File: config.mk
export PLATFORM = asap7
export DESIGN_NAME = decoder_onehot_pipe
export DESIGN_NICKNAME = d
export VERILOG_FILES = /design/src/rtl/decoder_onehot_pipe.sv
export SDC_FILE = /design/constraint.sdc
export NUM_CORES = 1
export LEC_CHECK = 0
export ABC_CLOCK_PERIOD_IN_PS = 590
export BUFFER_PORTS_ARGS = -buffer_cell BUFx2_ASAP7_75t_R
export CAP_MARGIN = 0
export CORE_MARGIN = 1
export CORE_UTILIZATION = 55
export CORNER = BC
export CTS_CLUSTER_DIAMETER = 8
export DETAILED_ROUTE_END_ITERATION = 7
export PLACE_DENSITY = 0.87
export SLEW_MARGIN = 30
export SYNTH_ARGS = -nofsm -noshare
export SYNTH_HDL_FRONTEND = slang
export SYNTH_SLANG_ARGS = --single-unit
File: constraint.sdc
# times in ps, capacitances in fF
create_clock -name clk -period 590 [get_ports clk]
set_input_delay 59 -clock clk [delete_from_list [all_inputs] [get_ports clk]]
set_output_delay 59 -clock clk [all_outputs]
set_load 0.5 [all_outputs]
File: src/rtl/decoder_onehot_pipe.sv
// decoder_onehot_pipe: per-lane index to one-hot decode behind a 2-entry skid-buffered valid/ready stage.
// Define DECODER_THERMO_EN to add the in_thermo port and per-beat thermometer decoding.
module decoder_onehot_pipe #(
   parameter int IDX_W     = 5,
   parameter int LANES     = 4,
   parameter int MSB_FIRST = 1,
   localparam int OUT_W    = 1 << IDX_W
) (
   input  logic                     clk,
   input  logic                     rst_n,
   input  logic [LANES*IDX_W-1:0]   in_idx,
   input  logic [LANES-1:0]         in_lane_val,
   input  logic                     in_valid,
   output logic                     in_ready,
`ifdef DECODER_THERMO_EN
   input  logic                     in_thermo,
`endif
   output logic [LANES*OUT_W-1:0]   out_onehot,
   output logic                     out_valid,
   input  logic                     out_ready
);
   localparam logic [OUT_W-1:0] ONE  = OUT_W'(1);
   localparam logic [OUT_W-1:0] ONES = '1;
   logic [LANES*OUT_W-1:0] dec;
   logic [LANES*OUT_W-1:0] main_q, main_d, skid_q, skid_d;
   logic                   valid_q, valid_d, full_q, full_d, ready_q;
   logic                   acc, xfer;
   // With OUT_W = 2^IDX_W, OUT_W-1-idx is simply ~idx in IDX_W bits.
   for (genvar k = 0; k < LANES; k++) begin : g_lane
      logic [IDX_W-1:0] idx, sh;
      logic [OUT_W-1:0] oh;
      assign idx = in_idx[k*IDX_W +: IDX_W];
      assign sh  = (MSB_FIRST != 0) ? ~idx : idx;
      assign oh  = ONE << sh;
`ifdef DECODER_THERMO_EN
      logic [OUT_W-1:0] th;
      assign th = (MSB_FIRST != 0) ? ONES << ~idx : ONES >> ~idx;
      assign dec[k*OUT_W +: OUT_W] = !in_lane_val[k] ? '0 : in_thermo ? th : oh;
`else
      assign dec[k*OUT_W +: OUT_W] = in_lane_val[k] ? oh : '0;
`endif
   end
   assign acc  = in_valid && ready_q;
   assign xfer = valid_q && out_ready;
   always_comb begin
      main_d  = main_q;
      skid_d  = skid_q;
      valid_d = valid_q;
      full_d  = full_q;
      if (full_q) begin
         if (xfer) begin
            main_d = skid_q;
            full_d = 1'b0;
         end
      end else if (acc) begin
         if (!valid_q || xfer) begin
            main_d  = dec;
            valid_d = 1'b1;
         end else begin
            skid_d = dec;
            full_d = 1'b1;
         end
      end else if (xfer) begin
         valid_d = 1'b0;
      end
   end
   always_ff @(posedge clk or negedge rst_n) begin
      if (!rst_n) begin
         main_q  <= '0;
         skid_q  <= '0;
         valid_q <= 1'b0;
         full_q  <= 1'b0;
         ready_q <= 1'b0;
      end else begin
         main_q  <= main_d;
         skid_q  <= skid_d;
         valid_q <= valid_d;
         full_q  <= full_d;
         ready_q <= !full_d;
      end
   end
   assert property (@(posedge clk) disable iff (!rst_n) !(full_q && acc));
   assign in_ready   = ready_q;
   assign out_valid  = valid_q;
   assign out_onehot = main_q;
endmodule

==> results of run 1 <==
[cell usage in the layout (no fill, tap or decap), types with 15 or more instances in the layout]
master	synthesis	routed
DFFASRHQNx1_ASAP7_75t_R	259	259
TIEHIx1_ASAP7_75t_R	1	259
INVx1_ASAP7_75t_R	238	238
BUFx2_ASAP7_75t_R	106	170
AO21x1_ASAP7_75t_R	161	161
OA21x2_ASAP7_75t_R	131	131
AND3x1_ASAP7_75t_R	65	65
AOI21x1_ASAP7_75t_R	64	64
AND4x1_ASAP7_75t_R	58	57
NOR2x1_ASAP7_75t_R	54	53
OR4x1_ASAP7_75t_R	49	48
OA22x2_ASAP7_75t_R	48	48
OAI21x1_ASAP7_75t_R	34	34
BUFx8_ASAP7_75t_R	0	32
OR3x1_ASAP7_75t_R	27	27
OAI22x1_ASAP7_75t_R	23	23
AND2x2_ASAP7_75t_R	20	20
AO22x1_ASAP7_75t_R	20	20
AND5x1_ASAP7_75t_R	18	18
NAND2x1_ASAP7_75t_R	15	15
[per-stage QoR]
stage               instance area (um^2)  setup WS (ps)
floorplan                            214            389
global placement                     221            221
detailed placement                   221            216
CTS                                  228            215
global route                         229            206
finish                               229            219
[worst min-delay path, stage by stage]
cell and delay, ps:
BUFx2_ASAP7_75t_R 10, BUFx2_ASAP7_75t_R 11, BUFx5_ASAP7_75t_R 21
[final timing paths]
| kind | depth (start not counted) | to | from | slack (ps) |
|---|---|---|---|---|
| min reg2reg | 1 | skid_q[7] | skid_q[7] | 38 |
| min in group clk | 2 | out_valid | in_valid | 9 |
| max reg2reg | 6 | out_onehot[24] | full_q | 219 |
| max in group asynchronous | 5 | skid_q[22] | rst_n | 451 |
| min | 3 | out_onehot[40] | rst_n | 7 |
| max | 6 | out_onehot[24] | full_q | 219 |
[power breakdown]
part	internal (mW)	total (mW)	switching (mW)
Sequential	0.447	0.447	0
Combinational	0.0110	0.0706	0.0595
Clock	0.279	0.501	0.222
Total	0.737	1.02	0.281
[logic make-up after synthesis]
group | after synthesis | synth area share, %
compound gates | 491 | 26.4
buf+inv | 366 | 9.95
simple gates | 324 | 15.2
flops | 259 | 48.5
other cells | 1 | 0.0216
[registers in the layout (all words and copies together) (netlist names)]
name and flops:
full_q 1, out_onehot 128, in_ready 1, out_valid 1, skid_q 128
[routing by layer]
| metal | up-vias | share of wire, % |
|---|---|---|
| M5 | 0 | 3.2 |
| M6 | 0 | 0 |
| M4 | 144 | 14 |
| M7 | - | 0 |
| M1 | 5362 | - |
| M3 | 1263 | 50 |
| M2 | 8080 | 33 |
[area by class of cell]
cell class | count | share of cell area (%)
clock buffers | 45 | 2.90
multi-input cells | 815 | 36.8
inverters | 239 | 4.57
well taps | 140 | 1.78
clock inverters | 1 | 0.0382
tie cells | 259 | 4.94
repair buffers | 176 | 6.17
flip-flops and latches | 259 | 42.8
==> results.md, run 1 <==
- The buffers inserted during post-CTS setup optimization is 0.
- After synthesis, the share of flip-flops with an asynchronous set or reset is 100%.
- The sum of M3 wire segment lengths after detailed routing is ~2.2 mm.
- After detailed routing, the wire length on M2 is roughly 1.4 mm.
- The worst setup path is of the reg2reg kind.
- The run finished with clean final reports.
- The routed design uses slightly below 600 um of M4 wire.
- The global placer's final weighted congestion is between 0.5 and 0.6.
- In the global route stage, M2 resource usage came out at 27.9%.
- The cell at the root of the clock tree is BUFx4_ASAP7_75t_R.
- The final critical path takes up about 63% of the cycle.
- For this run, global-route usage on M3 was measured as 22.7%.
- In this run the number of H-tree levels came out at 1.
- Yosys attributes the largest share of cell area to DFFASRHQNx1_ASAP7_75t_R 48%, AO21x1_ASAP7_75t_R 7.0%, OA21x2_ASAP7_75t_R 6.6%.
- The number of buffers on the longest clock path is 3.
- The worst IR drop on VDD is 1.77 mV.
- For the pin with the worst max-slew slack, the measured transition is 222 ps.
- The repair_antennas step left the layout with diodes totalling 0.
- The combined area of the multi-input logic cells is 84.2 um^2.
- The global routing's busiest layer is M2.
- The filler cell count is 1794.
- The clock tree from TritonCTS is done.
- The primary flip-flop cell chosen by synthesis mapping is DFFASRHQNx1_ASAP7_75t_R.
- The number of buffers and inverters on the critical path is 2.
- The number of nets in the finished design is 1807.
- Across all hold checks on the routed design, the worst slack comes to 7.39 ps.
- The largest fanout on the critical path is 61.
- The post-cts gate resize count is 0.
- The number of detailed-route iterations in the first pass is 4.
- The sum of net half-perimeters after detailed placement is 2.91 mm.
- In the synthesized netlist, the cells that appear most often are 259 x DFFASRHQNx1_ASAP7_75t_R, 238 x INVx1_ASAP7_75t_R, 161 x AO21x1_ASAP7_75t_R.
- The number of library cell types mapped by synthesis is 29.
- The number of nets still failing antenna checks after routing is 0.
- Global routing used 11.3% of the available tracks.
- In the final layout, flip-flops and latches occupy 98.2 um^2.
- The first-pass GRT wire length is 6.84 mm.
- For the worst-skew pair, the clock arrives at the later sink with an insertion delay of 74 ps.
- The number of buffers created by CTS is 29.
- The initial utilization of the core area, before any placement, comes to 56.0%.
- In this run the power density over the cells is approximately 4400 nW/um^2.
- Setup violations remaining at the end of the flow were counted as 0.
- Summing over every cut layer, the via total after detailed routing is 14800.
- Summed over its instances, the top area cell type makes up 48.5% of the synthesized netlist area.
- The number of storage elements in the synthesis netlist is between 200 and 300.
- For this run, the slowest stage of the critical path takes 96 ps.
- The kind of cell adding the most delay to the critical path is simple AND/OR/NAND/NOR gates.
- Clock skew on the completed layout was measured at 5.72 ps.
- The total of max-cap violations is 0.
- For this run, the number of Yosys warnings is 1.
- In the post-synthesis netlist, the cell with the most instances is DFFASRHQNx1_ASAP7_75t_R.
- The biggest area contributor in the post-synthesis netlist is DFFASRHQNx1_ASAP7_75t_R.
- The number of instances in the synthesized netlist is 1441.
- The data required time at the worst endpoint is between 600 and 700 ps.
- The number of failing hold endpoints at the final stage came to 0.
- The number of design-rule violations left by the first detailed-router iteration is 404.
- The clock net sink count is roughly 260.
- Including well taps, the total number of placed cells is 1881.
- Dividing the synthesized area by the synthesized cell count gives 0.141 um^2.
- The leakage dissipation is ~140 nW.
- The worst hold path class is in2async.
- After detailed routing, the number of vias per cell comes to around 7.7.
- Based on the critical path, the design can be clocked at up to 2700 MHz.
- The total DRC errors in the routed layout is 0.
- The count of hold buffers inserted by post-cts repair is 1.
- The via count of the first global-routing pass is 13200.
- Setup repair after global routing left no endpoint under its margin.
- The clock slew seen by the registers of the worst setup and hold paths is 12 ps.
- The worst setup path is launched from a flip-flop.
- The worst path in the final design needs a cycle of ~370 ps, including I/O delays and setup.
- The slowest stage of the critical path belongs to the cell AND2x2_ASAP7_75t_R.
- The number of max-slew violations in the final report is 0.
- The post-route core utilization is 63.4%.
- Walking the worst path, the cells encountered are BUFx3, NOR2x1, AO31x2, AND2x2, BUFx6f, AOI21x1.
- Sequential elements use 48.5% of the synthesized area.
- The worst setup path is captured at a flip-flop.
- The height of the die is 21.2 um.
- The count of cells in the finished layout, fillers not included, comes to 1934.
- The maximum number of pins on one net before global-route repair is 114.
- The final layout contains routed wiring with a total length of 4.33 mm.
- The number of top-level pins is about 160.
- The netlist area before placement is 203 um^2.
- The die width is approximately 21 um.
- From synthesis to final layout, the design area changed by 13.2%.
- The area of the placeable core is 361 um^2.
- The number of buffers inserted by port buffering is ~160.
- The design draws 1.02 mW.
- Dividing the detail-routed wire length by the instance count gives 2.24 um.
- The number of placement rows is 70.
- The ratio of cells with drive above 1 in the final layout is 24.4%.
- STA puts the critical path data arrival time at 429 ps.
- The worst slew margin relative to its limit is 30.7%.
- After global routing the overflow that remains totals 0.
- Adding up every negative setup slack in the final design gives 0 ps.
- For this run, global-route usage on M4 was measured as between 2 and 3%.
- The die covers 449 um^2.
(Power assumes the default switching activity.)
==> inputs of run 2 (changes only) <==
--- a/config.mk
+++ b/config.mk
@@ -5,7 +5,8 @@
 export SDC_FILE = /design/constraint.sdc
 export NUM_CORES = 1
 export LEC_CHECK = 0
-export ABC_CLOCK_PERIOD_IN_PS = 590
+export ABC_AREA = 1
+export ABC_CLOCK_PERIOD_IN_PS = 300
 export BUFFER_PORTS_ARGS = -buffer_cell BUFx2_ASAP7_75t_R
 export CAP_MARGIN = 0
 export CORE_MARGIN = 1
@@ -13,7 +14,7 @@
 export CORNER = BC
 export CTS_CLUSTER_DIAMETER = 8
 export DETAILED_ROUTE_END_ITERATION = 7
-export PLACE_DENSITY = 0.87
+export PLACE_DENSITY = 0.89
 export SLEW_MARGIN = 30
 export SYNTH_ARGS = -nofsm -noshare
 export SYNTH_HDL_FRONTEND = slang
==> constraint.sdc (replaced) <==
# times in ps, capacitances in fF
create_clock -name clk -period 300 [get_ports clk]
set_input_delay 30 -clock clk [delete_from_list [all_inputs] [get_ports clk]]
set_output_delay 30 -clock clk [all_outputs]
set_load 0.5 [all_outputs]
==> results.md, run 2 <==
- The post-cts gate resize count is 0.
- The most frequent standard cell in the layout excluding fill and tap cells is NAND2x1_ASAP7_75t_R.
- The overall power is 5.51 mW.
- The cell with the biggest individual delay on the critical path is DFFASRHQNx1_ASAP7_75t_R.
- The tree is rooted in a BUFx4_ASAP7_75t_R.
- 158 I/O pins were placed.
- The die covers 523 um^2.
- For this run, the detailed router's first-pass iteration total came to 4.
- For this run, the number of Yosys warnings is 1.
- Counting instances in the post-synthesis netlist gives the leading cell types as 412 x NAND2x1_ASAP7_75t_R, 259 x DFFASRHQNx1_ASAP7_75t_R, 256 x OAI21x1_ASAP7_75t_R.
- The number of H-tree levels is 1.
- The initial core utilization is 55.3%.
- The critical path contains buffers and inverters numbering 2 combined.
- In this run, the number of DRC markers left after iteration 0 of detailed routing was 453.
- Across the VDD grid, the largest voltage drop is 8.79 mV.
- In the global route stage, overall resource usage came out at 11.6%.
- The height of the die is between 20 and 25 um.
- The worst clock skew is 4.31 ps.
- In the layout the commonest cells are 411 x NAND2x1_ASAP7_75t_R, 259 x DFFASRHQNx1_ASAP7_75t_R, 259 x TIEHIx1_ASAP7_75t_R.
- The synthesized netlist contains 17 unique library cells.
- The placed instances occupy a cell area of between 200 and 300 um^2.
- Relative to the synthesized area, the layout overhead comes to 12.4%.
- The number of failing hold endpoints at the final stage is 0.
- The post-route netlist has 13.0% of its cells at a drive strength greater than 1.
- In this run the post-CTS setup repair buffer count came out at 0.
- The data required time at the worst endpoint is about 370 ps.
- In the finished design, the share of the clock period the worst path needs comes to 83.2%.
- STA classifies the critical path startpoint as a flip-flop.
- The global placer's final weighted congestion is 0.557.
- The number of buffers created by CTS is 30.
- After detailed routing, the average wire length per cell comes to 2.27 um.
- CTS saw 259 sinks.
- The via count of the first global-routing pass is 15100.
- Power spread over the standard cell area amounts to 20500 nW/um^2.
- The total inserted antenna cells is 0.
- Synthesis inferred 259 register bits.
- In this run the worst path has a maximum fanout of 50.
- The vias after detailed routing is 16600.
- For the worst setup path, the data arrival time is between 300 and 400 ps.
- The number of nets still failing antenna checks after routing is 0.
- The maximum number of pins on one net before global-route repair is 80.
- In the routed layout, each cell is associated on average with a via count of around 7.4.
- Setup violations remaining at the end of the flow were counted as 0.
- Summed over all cells, the static leakage comes to 133 nW.
- The floorplan step set the die width to 22.9 um.
- The area share of the largest cell type after synthesis is between 40% and 50%.
- The cell area that synthesis handed to floorplanning was 240 um^2.
- The primary flip-flop cell chosen by synthesis mapping is DFFASRHQNx1_ASAP7_75t_R.
- Summed over all failing endpoints, the final setup total negative slack is 0 ps.
- The floorplan step defined a core boundary enclosing roughly 430 um^2.
- The run finished with clean final reports.
- The first-pass GRT wire length is 8.10 mm.
- In this run the deepest clock path goes through 3 buffers.
- The total DRC errors in the routed layout is 0.
- The sum of net half-perimeters after detailed placement is about 3.4 mm.
- The routed design has 5.06 mm of wire.
- The portion of the post-synthesis area used by sequential elements is 41.0%.
- The critical path goes through INVx6, AOI21x1, BUFx6f, NAND3x1, OAI21x1.
- After layout, the minimum clock period comes to 250 ps.
- The number of nets in the finished design is 2085.
- For this run, the top clock speed supported by timing is ~4000 MHz.
- The worst slew margin relative to its limit is 38.5%.
- The biggest cell delay along the critical path is about 54 ps.
- Setup repair after global routing left no endpoint under its margin.
- The number of placement rows is a little under 80.
- The setup path with the least slack is of type reg2reg.
- The dominant cell by count in the synthesized netlist is NAND2x1_ASAP7_75t_R.
- The clock slew seen by the registers of the worst setup and hold paths is 12 ps.
- The path class of the tightest hold or removal check is in2reg.
- Yosys attributes the largest share of cell area to DFFASRHQNx1_ASAP7_75t_R 41%, NAND2x1_ASAP7_75t_R 15%, OAI21x1_ASAP7_75t_R 12%.
- Clock latency on the worst-skew pair, taken at its later pin, is 76 ps.
- Synthesis produced a netlist whose cell count is 1711.
- The number of max-slew violations in the final report came to 0.
- The total of max-cap violations is 0.
- The dominant cell type by area after synthesis is DFFASRHQNx1_ASAP7_75t_R.
- The final design instance area without fill is 269 um^2.
- STA classifies the critical path endpoint as a flip-flop.
- The kind of cell adding the most delay to the critical path is flip-flops.
- The total overflow reported by the global router is 0.
- The average instance in the mapped netlist occupies 0.140 um^2.
- The count of buffers added on input and output ports is 157.
- The async set or reset register ratio after synthesis is 100%.
- The slew at the pin closest to its max-slew limit is 197 ps.
- TritonCTS built the clock tree.
==> run 2: cell types whose count changed after synthesis, sizes merged, moves of 54 or more <==
cell	delta
AND4	-54
INV	-80
NAND2	+397
OAI21	+222
OA21	-131
AND3	-64
NAND3	+135
AOI21	+65
==> run 2: worst reg2reg max path: stages, from the launching register on <==
cell and delay [ps]:
DFFASRHQNx1_ASAP7_75t_R 54, INVx6_ASAP7_75t_R 25, AOI21x1_ASAP7_75t_R 28, BUFx6f_ASAP7_75t_R 28
NAND3x1_ASAP7_75t_R 97, OAI21x1_ASAP7_75t_R 10
==> run 2: kinds of logic after synthesis <==
group | Yosys count | share of synthesized area [%]
flops | 259 | 41.0
simple gates | 624 | 27.8
buf+inv | 312 | 7.72
compound gates | 515 | 23.5
other cells | 1 | 0.0183
==> run 2: layer usage <==
layer  vias to the layer above  wire length [um]  global-route usage, %
M3                        1275              2620                   24.2
M2                        9195              1660                   27.7
M1                        5961                 -                      -
M6                           0                 0                      0
M5                           0               147                   2.37
M7                           -                 0                      0
M4                         146               639                   2.35
==> run 2: path summary, 6_finish.rpt <==
check	startpoint	endpoint	slack, ps	depth (start not counted)
max	full_q	out_onehot[47]	50	5
min	in_idx[15]	out_onehot[96]	3	4
max reg2reg	full_q	out_onehot[47]	50	5
min reg2reg	skid_q[99]	skid_q[99]	48	2
max in group asynchronous	rst_n	out_onehot[88]	219	6
min in group asynchronous	rst_n	skid_q[34]	4	4
==> run 2: report_power, final <==
group | switching, mW | internal [mW]
clock network | 0.467 | 0.645
logic | 1.75 | 1.01
registers | 0.136 | 1.50
==> run 2: area by class of cell <==
type / count / area, um^2
Clock buffer: 53 / 7.76
Fill cell: 2001 / 164
Multi-Input combinational cell: 1139 / 123
Tie cell: 259 / 11.3
Sequential cell: 259 / 98.2
Tap cell: 154 / 4.49
Clock inverter: 1 / 0.0875
Inverter: 159 / 7.07
Timing Repair Buffer: 209 / 17.5
==> run 2: per-stage QoR <==
step	std cells	hold WS, ps	setup WS (ps)	util (%)
2_1_floorplan	1969	13.1	114	-
3_3_place_gp	2167	47.8	82.6	60.0
3_5_place_dp	2167	48.3	79.1	60.0
4_1_cts	2230	0.496	77.0	62.0
5_1_grt	2233	0.142	59.2	62.2
6_report	2233	3.38	50.4	62.2
==> run 2: what timing repair did <==
action	CTS	global route
endpoints found under the hold margin	72	1
endpoints found under the setup margin	0	0
hold buffers	9	1
